==> config.mk <==
export PLATFORM = ihp-sg13g2
export DESIGN_NAME = fetch_sequencer
export DESIGN_NICKNAME = d
export VERILOG_FILES = /design/src/rtl/lf_pkg.sv /design/src/rtl/fetch_skid_buffer.sv /design/src/rtl/fetch_sequencer.sv
export SDC_FILE = /design/constraint.sdc
export NUM_CORES = 1
export LEC_CHECK = 0
export BUFFER_PORTS_ARGS = -buffer_cell sg13g2_buf_2
export CAP_MARGIN = 20
export CORE_ASPECT_RATIO = 1.4
export CORE_UTILIZATION = 45
export DETAILED_ROUTE_END_ITERATION = 12
export PLACE_DENSITY_LB_ADDON = 0.1
export SYNTH_ARGS = -nofsm -noshare
export SYNTH_HDL_FRONTEND = slang
export SYNTH_SLANG_ARGS = --single-unit
export TNS_END_PERCENT = 5
==> constraint.sdc <==
create_clock -name clk -period 4.9 [get_ports clk]
set_input_delay 0.49 -clock clk [delete_from_list [all_inputs] [get_ports clk]]
set_output_delay 0.49 -clock clk [all_outputs]
set_load 0.02 [all_outputs]
==> src/rtl/lf_pkg.sv <==
// Shared types and constants for the LEGv8 instruction fetch path.
// Imported by the fetch sequencer and its output buffer.
package lf_pkg;

    typedef enum logic [1:0] {
        IDLE  = 2'd0,
        FETCH = 2'd1,
        HALT  = 2'd2
    } fetch_state_t;

    localparam logic [31:0] HALT_WORD_DEFAULT = 32'hFFFF_FFFF;
    localparam logic [31:0] PC_STEP           = 32'd4;

    typedef struct packed {
        logic [31:0] instr;
        logic [31:0] pc;
    } fetch_entry_t;

endpackage

==> src/rtl/fetch_skid_buffer.sv <==
// Two-entry FIFO that absorbs the instruction memory read latency.
// Flush empties it in one cycle and overrides push and pop.
module fetch_skid_buffer
    import lf_pkg::*;
(
    input  logic         clk,
    input  logic         reset,
    input  logic         push,
    input  fetch_entry_t push_entry,
    input  logic         pop,
    input  logic         flush,
    output logic [1:0]   count,
    output fetch_entry_t head,
    output logic         head_valid
);

    fetch_entry_t entries [2];
    logic         rd_ptr;
    logic         wr_ptr;

    // NOTE: the storage is reset too, so the head reads as zero out of reset
    // instead of X; with only two entries the extra reset fan-out is trivial.
    always_ff @(posedge clk or posedge reset) begin
        if (reset) begin
            entries[0] <= '0;
            entries[1] <= '0;
            rd_ptr     <= 1'b0;
            wr_ptr     <= 1'b0;
            count      <= 2'd0;
        end else if (flush) begin
            rd_ptr <= 1'b0;
            wr_ptr <= 1'b0;
            count  <= 2'd0;
        end else begin
            if (push) begin
                entries[wr_ptr] <= push_entry;
                wr_ptr          <= ~wr_ptr;
            end
            if (pop) begin
                rd_ptr <= ~rd_ptr;
            end
            case ({push, pop})
                2'b10:   count <= count + 2'd1;
                2'b01:   count <= count - 2'd1;
                default: count <= count;
            endcase
        end
    end

    assign head       = entries[rd_ptr];
    assign head_valid = (count != 2'd0);

endmodule

==> src/rtl/fetch_sequencer.sv <==
// LEGv8 fetch controller: owns the PC, issues word reads to a one-cycle
// instruction memory and hands instructions to decode over valid/ready.
module fetch_sequencer
    import lf_pkg::*;
#(
    parameter logic [31:0] RESET_PC  = 32'h0000_0000,
    parameter logic [31:0] HALT_WORD = HALT_WORD_DEFAULT,
    parameter int unsigned BUF_DEPTH = 2
) (
    input  logic        clk,
    input  logic        reset,
    input  logic        fetch_enable,
    input  logic        branch_taken,
    input  logic [31:0] branch_target,
    output logic [31:0] imem_address,
    input  logic [31:0] imem_instruction,
    output logic        instr_valid,
    input  logic        instr_ready,
    output logic [31:0] instr_data,
    output logic [31:0] instr_pc,
    output logic        halted
);

    localparam logic [2:0] BUF_LIMIT = 3'(BUF_DEPTH);

    fetch_state_t state;
    fetch_state_t state_next;
    logic [31:0]  pc;
    logic [31:0]  req_pc;
    logic         inflight;
    logic         req_epoch;
    logic         epoch;

    logic         pop;
    logic         returned;
    logic         push;
    logic         halt_hit;
    logic         issue;
    logic [1:0]   buf_count;
    logic [2:0]   occupancy;
    fetch_entry_t head;
    fetch_entry_t push_entry;

    assign pop      = instr_valid & instr_ready;
    // A word tagged with an old epoch belongs to a path abandoned by a redirect or halt.
    assign returned = inflight && (req_epoch == epoch);
    assign push     = returned && !branch_taken;
    assign halt_hit = (state == FETCH) && push && (imem_instruction == HALT_WORD);

    // Reserve a slot for every word already buffered or on its way back.
    assign occupancy = {1'b0, buf_count} + {2'b00, inflight};
    assign issue     = (state == FETCH) && fetch_enable && !branch_taken
                       && (occupancy < (BUF_LIMIT + {2'b00, pop}));

    // NOTE: every output of this block gets a default first, so no path
    // through the case can leave state_next unassigned and infer a latch.
    always_comb begin
        state_next = state;
        case (state)
            IDLE: begin
                if (!branch_taken && fetch_enable) begin
                    state_next = FETCH;
                end
            end
            FETCH: begin
                if (!fetch_enable) begin
                    state_next = IDLE;
                end else if (halt_hit) begin
                    state_next = HALT;
                end
            end
            HALT: begin
                if (branch_taken) begin
                    state_next = fetch_enable ? FETCH : IDLE;
                end
            end
            default: state_next = IDLE;
        endcase
    end

    // NOTE: sequential state uses non-blocking assignments so every register
    // samples the pre-edge values regardless of statement order.
    always_ff @(posedge clk or posedge reset) begin
        if (reset) begin
            state     <= IDLE;
            pc        <= RESET_PC;
            req_pc    <= 32'd0;
            inflight  <= 1'b0;
            req_epoch <= 1'b0;
            epoch     <= 1'b0;
        end else begin
            state    <= state_next;
            inflight <= issue;
            if (issue) begin
                req_pc    <= pc;
                req_epoch <= epoch;
            end
            if (branch_taken) begin
                pc <= branch_target & ~32'd3;
            end else if (issue) begin
                pc <= pc + PC_STEP;
            end
            if (branch_taken || halt_hit) begin
                epoch <= ~epoch;
            end
        end
    end

    assign push_entry = '{instr: imem_instruction, pc: req_pc};

    fetch_skid_buffer u_buf (
        .clk        (clk),
        .reset      (reset),
        .push       (push),
        .push_entry (push_entry),
        .pop        (pop & ~branch_taken),
        .flush      (branch_taken),
        .count      (buf_count),
        .head       (head),
        .head_valid (instr_valid)
    );

    assign imem_address = {2'b00, pc[31:2]};
    assign instr_data   = head.instr;
    assign instr_pc     = head.pc;
    assign halted       = (state == HALT);

endmodule

### After elaboration in Yosys (flattened, before gate mapping)

Index checks and enable logic that the tools add are counted.

* flip-flop bits (word level): 201
* bits of input ports: 69

* $add $sub $neg: 5
* order comparisons: 4
* eq/ne operators: 9
* muxes and demuxes: 20
* bitwise operators: 8
* reduce and logical (&&, ||, !) cells: 19

Operators by type and width (count)
* 64-bit two-way mux: 4
* 128-bit bitwise mux: 1
* 64-bit demux with 1-bit select: 1
* 32-bit two-way mux: 2
* 32-bit by 3-bit adder with 32-bit output (second input constant): 1
* 32-bit == test (second input constant): 1
* 2-bit two-way mux: 5
* 1-bit logical AND: 9
* 2-bit nonzero test: 4
* 2-bit one-hot mux with 3 select lines: 1
* 1-bit two-way mux: 5
* 2-bit by 1-bit == test with 1-bit output (second input constant): 2
* 2-bit == test (second input constant): 2
* 2-bit greater-or-equal comparator (second input constant): 2
* 2-bit != test (second input constant): 2
* 1-bit inverter: 4
* 1-bit inverter with 2-bit output: 2
* 2-bit one-hot mux with 2 select lines: 1
* 2-bit by 1-bit adder with 3-bit output: 1
* 2-bit by 1-bit adder with 3-bit output (first input constant): 1
* 3-bit less-than comparator: 1
* 3-bit != test (second input constant): 1
* 3-bit AND reduction: 1
* 3-bit nonzero test: 1
* 9 further kinds: 10

### Logic depth before layout (Yosys ltp)

Gate-level depths: netlist of run 1.

* depth after elaboration: 8
* mapped depth: 8
* depth with buffers taken out: 5

### By module

A second synthesis of run 1 with hierarchy kept.

* cells, all modules: 671
* area, all modules: 16746.8 um2

Modules (own cells, without submodules)
* fetch_skid_buffer: instances 1, cells each 365, area an instance 10870.0 um2
* fetch_sequencer: instances 1, cells each 306, area an instance 5876.8 um2

### Worst setup path before layout of run 1

No wires, ideal clock.

* path kind: in2reg
* start point: input branch_taken
* end point: register u_buf.entries[66] in the netlist's numbering
* data arrival time: 1.359 ns
* slack: 3.419 ns
* stages on the path: 6
* buffers on the path: 3
* cells stage by stage: buf_1 -> nand2b_1 -> nor3_1 -> buf_2 -> buf_1 -> mux2_1

* word-level cells in the longest chain between the ends: 3

RTL lines
* from (decl): line fetch_sequencer.sv:13 `input logic branch_taken,`
* 1-bit logical NOT: line fetch_sequencer.sv:47 `assign push = returned && !branch_taken;`
* 1-bit logical AND: line fetch_sequencer.sv:47
* 2-bit AND reduction (no line) *
* to (signal, indexed assignment): line fetch_skid_buffer.sv:36 `entries[wr_ptr] <= push_entry;`
* to (decl): line fetch_skid_buffer.sv:17 `fetch_entry_t entries [2];`

Every way passes the cells marked *; elsewhere a longest branch is shown, timed or not.
A chain may end at the register's enable or synchronous reset.

### Worst setup path after layout of run 1

* start point: register u_buf.rd_ptr
* end point: output instr_data[29]

* word-level cells in the longest chain between the ends: 4

RTL lines
* from (decl): line fetch_skid_buffer.sv:18 `logic rd_ptr;`
* from (signal assigned): line fetch_skid_buffer.sv:40 `rd_ptr <= ~rd_ptr;`
* 1-bit inverter with 2-bit output (implied by the code): line fetch_skid_buffer.sv:50 `assign head = entries[rd_ptr];`
* 64-bit two-way mux (implied by the code) (3 in series): line fetch_skid_buffer.sv:50
* to (decl): line fetch_sequencer.sv:19 `output logic [31:0] instr_data,`

Every way passes these cells. The select of a mux whose other input is x is not followed.

==> results.cfg, run 1 <==
[run_status]
status = finished with violations
violations = fanout limit

[hold_path]
holdCritStartpoint = branch_target[7]
hold_path.class = in2reg
holdPathEnd = pc[7]$_DFFE_PP0P_
holdPathStages = 3

[die]
die_x_um = 195
rows = 58
num_tap_cells = 0
core_area_mm2 = 0.0350
dieArea_mm2 = 0.0506
io_pins = 167
initial_utilization_pct = 46.2
chipHeight_um = 259

[logic_synthesis]
synth-seq-area-share_pct = 58.4
synth.ff_latch_count = 193
synth_area_mm2 = 0.0162
syn_inst = 709
ys_types = 29
yosysWarnings = 1
syn_area_per_cell_um2 = 22.8

[critical_path]
slowest_stage = buf_1
crit_start = u_buf.rd_ptr$_DFFE_PP0P_
crit_fanout = 8
ff2ff_path_depth = 7
end_kind = output pin
arrival_ns = 1.70
crit_family = buffers and inverters
cpPeakStageDelay_ns = 0.28
cp-start-kind = flop
crit_buf_inv = 4
cpMostUsedCell = buf_1
r2r_start = epoch$_DFFE_PP0P_
critPathRequiredTime_ns = 4.41
r2r_setup_slack_ns = 2.88
timing.rr.end = u_buf.entries[74]$_DFFE_PP0P_
critical_path_class = reg2out
crit_chain = buf_1, buf_1, buf_1, mux2_1, buf_2

[place]
gp_congestion = 0.540
io_buffers = 160
hpwl_um = 24000
post-place-ws_ns = 2.39
placed_area_mm2 = 0.0178

[global_route]
grt_pass1_wl_um = 48500
antenna_found_initial = 0
grt_pass1_vias = 6762
grt_overflow = 0
grt_start_max_net_pins = 17
grtUsageTotal_pct = 8.24

[detailed_routing]
dr.pass1.iters = 4
drc = 0
wirelength_um = 31300
viasPerCell = 6.44
drt_iter0_drc = 309
num_vias = 6111
ant_nets = 0
wire_per_inst_um = 32.9

[timing]
tns_ns = 0
max_freq_ghz = 0.456
hold_viol_final = 0
rsz0062_at_grt = false
drv_fanout = 1
worst_slack_ns = 2.71
finClkSkew_ns = 0.00507
slew_headroom_pct = 80.2
report.final.slew_viol_count = 0
worst_slew_pin_slew_ns = 0.495
hold_slack_ns = 0.284
finalCritPeriodShare_pct = 44.7
setup_viol = 0
finalCriticalPeriod_ns = 2.19

[final_layout]
n_fill_cell = 1839
fin_area_mm2 = 0.0193
areaGrowthSynthToFinish_pct = 19.4
drive_above_1_share_pct = 22.4
num_antenna_cells = 0
finalNetCount = 1019

[power]
peakVddDrop_mv = 4.18
power_per_cell_area_mw_per_mm2 = 254
p_leak_uw = 1.12
fin_total_pwr_uw = 4910

[clock_network]
clk_pin_slew_ns = 0.03
tritoncts = done
cts_buffers = 49
root_buffer = buf_8
h-tree-depth = 5
clock_path_buffers = 3
cts_resized = 0
cts_hold_buf = 0
cts_setup_buffers = 0
insertion_delay_ns = 0.37
cts_sinks = 193

[flow_run]
maxCapViolCount = 0
## power breakdown
part	internal [uW]	switching, uW	total (uW)
sequential	2590	141	2730
combinational	394	353	748
clock	969	468	1440
total	3950	962	4910
## registers in the layout, indices dropped and copies added (netlist names), 2 cells and up
name	count
req_pc	30
u_buf.count	2
u_buf.entries	124
pc	30
state	2
## cell type report
| class | count | area [um^2] | area share (%) |
|---|---|---|---|
| timing repair buffer | 241 | 2040 | 10.6 |
| inverter | 14 | 76.2 | 0.395 |
| clock inverter | 1 | 5.44 | 0.0282 |
| multi-input combinational | 447 | 6210 | 32.1 |
| clock buffer | 49 | 1500 | 7.79 |
| sequential | 193 | 9450 | 48.9 |
| tie | 4 | 29.0 | 0.150 |
## metal layers
metal	wire, um	global-route usage (%)	part of all wire (%)	up-vias
Metal5	16	0	0.051	-
Metal4	334	0.164	1.1	5
Metal3	14400	13.5	46	70
Metal2	16500	20.0	53	2870
Metal1	-	-	-	3166
## cell families after synthesis
group | synth area share [%]
buffers and inverters | 3.15
and+or+nand+nor | 9.45
AOI/OAI and AO/OA | 2.70
DFF | 58.4
xor gates and xnor gates | 1.97
muxes | 24.2
other | 0.0449
## how the worst max path moves through the flow
stage                                endpoint  cells after the start
2_1_floorplan               epoch$_DFFE_PP0P_                      1
3_3_place_gp   u_buf.entries[122]$_DFFE_PP0P_                      8
3_5_place_dp   u_buf.entries[123]$_DFFE_PP0P_                      8
4_1_cts                        instr_data[29]                      5
5_1_grt                        instr_data[22]                      5
6_report                       instr_data[29]                      5
## layout by cell type (no fill, tap or decap), types with 3 or more instances in the layout
master / netlist / routed
inv_1: 14 / 15
or4_1: 7 / 7
buf_8: 1 / 33
nand2b_1: 4 / 4
nand4_1: 27 / 27
nand3_1: 26 / 26
nor4_1: 4 / 4
o21ai_1: 35 / 35
buf_1: 39 / 81
xor2_1: 18 / 18
or2_1: 5 / 5
tielo: 1 / 4
a22oi_1: 6 / 6
nor3_1: 14 / 14
buf_2: 14 / 160
mux2_1: 215 / 215
and2_1: 7 / 7
nand3b_1: 3 / 3
buf_16: 0 / 16
nor2b_1: 11 / 11
nand2_1: 37 / 37
nor2_1: 11 / 11
xnor2_1: 4 / 4
a21oi_1: 6 / 6
dfrbpq_1: 193 / 193
## synthesized netlist by cell type
| library cell | n | area, um^2 |
|---|---|---|
| and4_1 | 2 | 29.0 |
| nor2_1 | 11 | 79.8 |
| nor4_1 | 4 | 43.5 |
| a22oi_1 | 6 | 65.1 |
| nor3_1 | 14 | 127 |
| nand3b_1 | 3 | 38.1 |
| inv_1 | 14 | 76.2 |
| nand2_1 | 37 | 269 |
| mux2_1 | 215 | 3900 |
| nand4_1 | 27 | 294 |
| nor2b_1 | 11 | 99.8 |
| buf_8 | 1 | 23.6 |
| and3_1 | 1 | 12.7 |
| tielo | 1 | 7.26 |
| buf_1 | 39 | 283 |
| or4_1 | 7 | 102 |
| nor2_2 | 1 | 10.9 |
| nand2b_1 | 4 | 36.3 |
| and2_1 | 7 | 63.5 |
| nand3_1 | 26 | 236 |
| dfrbpq_1 | 193 | 9450 |
| a21oi_1 | 6 | 54.4 |
| o21ai_1 | 35 | 318 |
| nor4_2 | 2 | 43.5 |
| xnor2_1 | 4 | 58.1 |
| buf_2 | 14 | 127 |
| mux2_2 | 1 | 20.0 |
| xor2_1 | 18 | 261 |
| or2_1 | 5 | 45.4 |
## through the flow
| step | util (%) | std cells |
|---|---|---|
| after floorplan | - | 712 |
| after global placement | 50.8 | 899 |
| after detailed placement | 50.8 | 899 |
| after CTS | 55.1 | 949 |
| after global routing | 55.1 | 949 |
| final | 55.1 | 949 |
## worst reg2reg max path, stage by stage, from the launching register on
cell	delay, ns
dfrbpq_1	0.21
xor2_1	0.17
nor3_1	0.18
buf_1	0.29
buf_1	0.29
buf_1	0.28
buf_1	0.26
mux2_1	0.21
(Power assumes the default switching activity.)
==> run 2: changes to the inputs <==
--- a/config.mk
+++ b/config.mk
@@ -5,6 +5,7 @@
 export SDC_FILE = /design/constraint.sdc
 export NUM_CORES = 1
 export LEC_CHECK = 0
+export ABC_AREA = 1
 export BUFFER_PORTS_ARGS = -buffer_cell sg13g2_buf_2
 export CAP_MARGIN = 20
 export CORE_ASPECT_RATIO = 1.4
==> constraint.sdc (replaced) <==
create_clock -name clk -period 2.2 [get_ports clk]
set_input_delay 0.22 -clock clk [delete_from_list [all_inputs] [get_ports clk]]
set_output_delay 0.22 -clock clk [all_outputs]
set_load 0.02 [all_outputs]
==> results.cfg, run 2 <==
[run_status]
status = finished with violations
violations = fanout limit, setup timing

[die]
die_x_um = 194
dieArea_mm2 = 0.0499
core_area_mm2 = 0.0347
rows = 58
initial_utilization_pct = 45.8
num_tap_cells = 0
io_pins = 167
chipHeight_um = 257

[power]
p_leak_uw = 1.06
fin_total_pwr_uw = 12500
power_per_cell_area_mw_per_mm2 = 637
peakVddDrop_mv = 5.82

[timing]
finClkSkew_ns = 0.00424
hold_viol_final = 0
setup_viol = 1
drv_fanout = 1
finalCriticalPeriod_ns = 2.21
rsz0062_at_grt = true
report.final.slew_viol_count = 0
slew_headroom_pct = 89.6
tns_ns = -0.00661
worst_slack_ns = -0.00661
finalCritPeriodShare_pct = 100
worst_slew_pin_slew_ns = 0.262
max_freq_ghz = 0.453

[clock_network]
tritoncts = done
cts_sinks = 193
cts_buffers = 49
clock_path_buffers = 3
insertion_delay_ns = 0.37
root_buffer = buf_8
h-tree-depth = 5
clk_pin_slew_ns = 0.03
cts_hold_buf = 0

[place]
hpwl_um = 23200
post-place-ws_ns = -0.00820
gp_congestion = 0.519
io_buffers = 160
dp.cells = 1137

[final_layout]
final_cell_mix = dfrbpq_1, nand2_1, o21ai_1, buf_2, buf_1
finalNetCount = 1280
final_common_cell = dfrbpq_1
reg.largest.list = u_buf.entries x124, pc x30, req_pc x30
finish.utilization_pct = 56.7
max_flop_register = u_buf.entries
n_fill_cell = 1899
num_antenna_cells = 0
largest_reg_flops = 124
stdcell_count = 1210
drive_above_1_share_pct = 19.4
areaGrowthSynthToFinish_pct = 23.8

[critical_path]
critical_path_class = reg2reg
crit_chain = buf_8, nand3_1, nor3_2, nand4_1, nor3_2, nand4_1, buf_2, nor3_2, nand4_1, nor3_2, nand4_1, nor3_2, buf_8, nand3_1, nand2b_2, nand3_1
crit_path_end = pc[31]$_DFFE_PP0P_
r2r_start = pc[2]$_DFFE_PP0P_
cpMostUsedCell = nor3_2
arrival_ns = 2.45
crit_start = pc[2]$_DFFE_PP0P_
crit_family = simple AND/OR/NAND/NOR gates
ff2ff_path_depth = 16
cp-start-kind = flop
cp_num_cells = 16
critPathRequiredTime_ns = 2.45
crit_buf_inv = 3
timing.rr.end = pc[31]$_DFFE_PP0P_
slowest_stage = dfrbpq_2
end_kind = flop
r2r_setup_slack_ns = -0.007
crit_fanout = 6
cpPeakStageDelay_ns = 0.20

[detailed_routing]
metal3_length_um = 13600
wire_per_inst_um = 25.0
ant_nets = 0
dr.pass1.iters = 5
wirelength_um = 30200
viasPerCell = 5.69
drc = 0
wl_metal2_um = 16200
wl_metal4_um = 452
drt_iter0_drc = 311
num_vias = 6889

[logic_synthesis]
syn_inst = 903
yosysTopAreaCell = dfrbpq_1
synth.ff_latch_count = 193
synth_area_mm2 = 0.0159
yosys-top-cells-area = dfrbpq_1, o21ai_1, nand2_1, mux2_1, inv_1
synth_ff_type = dfrbpq_1
synth-seq-area-share_pct = 59.5
yosysWarnings = 1
synth_top_area_share_pct = 59.5
ys_types = 22
yosys-top-cells-count = dfrbpq_1, nand2_1, o21ai_1
synth_most_common_cell = dfrbpq_1
syn_area_per_cell_um2 = 17.6

[global_route]
grtUsageTotal_pct = 7.96
grt_pass1_wl_um = 46300
grt_pass1_vias = 7177
antenna_found_initial = 0
grt_overflow = 0
grt_start_max_net_pins = 17

[flow_run]
maxCapViolCount = 0

[hold_path]
hold_path.class = in2reg
## run 2: cell type report
class,instances,area [um^2],area share [%]
flip-flops and latches,193,9460,48.1
multi-input cells,558,5550,28.2
repair buffers,312,2630,13.4
clock buffers,49,1500,7.64
inverters,93,508,2.58
tie cells,4,29.0,0.147
clock inverters,1,5.44,0.0276
## run 2: how the worst min path moves through the flow
stage / cells after the start / endpoint / startpoint / slack, ns
5_1_grt: 2 / u_buf.rd_ptr$_DFFE_PP0P_ / branch_taken / 0.01
4_1_cts: 2 / u_buf.rd_ptr$_DFFE_PP0P_ / branch_taken / 0.009
2_1_floorplan: 2 / u_buf.entries[100]$_DFFE_PP0P_ / u_buf.entries[100]$_DFFE_PP0P_ / 0.27
3_3_place_gp: 2 / u_buf.entries[106]$_DFFE_PP0P_ / u_buf.entries[106]$_DFFE_PP0P_ / 0.28
3_5_place_dp: 2 / u_buf.entries[97]$_DFFE_PP0P_ / u_buf.entries[97]$_DFFE_PP0P_ / 0.28
6_report: 2 / u_buf.rd_ptr$_DFFE_PP0P_ / branch_taken / 0.03
## run 2: cells by family after synthesis
kind of cell	synth area share, %
and+or+nand+nor	13.3
AOI/OAI and AO/OA	12.5
DFF	59.5
buffers and inverters	5.83
muxes	7.19
xor gates and xnor gates	1.64
other	0.0457
## run 2: power breakdown
group	internal [uW]	switching (uW)	total (uW)
Sequential	6310	385	6700
Combinational	1170	1490	2660
Clock	2160	1030	3190
## run 2: repair_timing
| action | in CTS | in global routing |
|---|---|---|
| cloned | 0 | 0 |
| pin swaps | 0 | 11 |
| endpoints found under the setup margin | 3 | 8 |
| endpoints found under the hold margin | 0 | 0 |
| setup buffers | 0 | 24 |
| resized for setup | 1 | 15 |
## run 2: layer usage
layer / up-vias / track usage, % / share of wire (%)
Metal5: - / 0 / 0.043
Metal1: 3789 / - / -
Metal4: 2 / 0 / 1.5
Metal3: 80 / 12.9 / 45
Metal2: 3018 / 19.5 / 53
## run 2: metrics by stage
| step | area, um^2 | hold WS, ns |
|---|---|---|
| 2_1_floorplan | 15900 | 0.268 |
| 4_1_cts | 19400 | 0.00890 |
| 6_report | 19700 | 0.0312 |
| 3_5_place_dp | 17900 | 0.281 |
| 5_1_grt | 19700 | 0.00960 |
| 3_3_place_gp | 17900 | 0.277 |
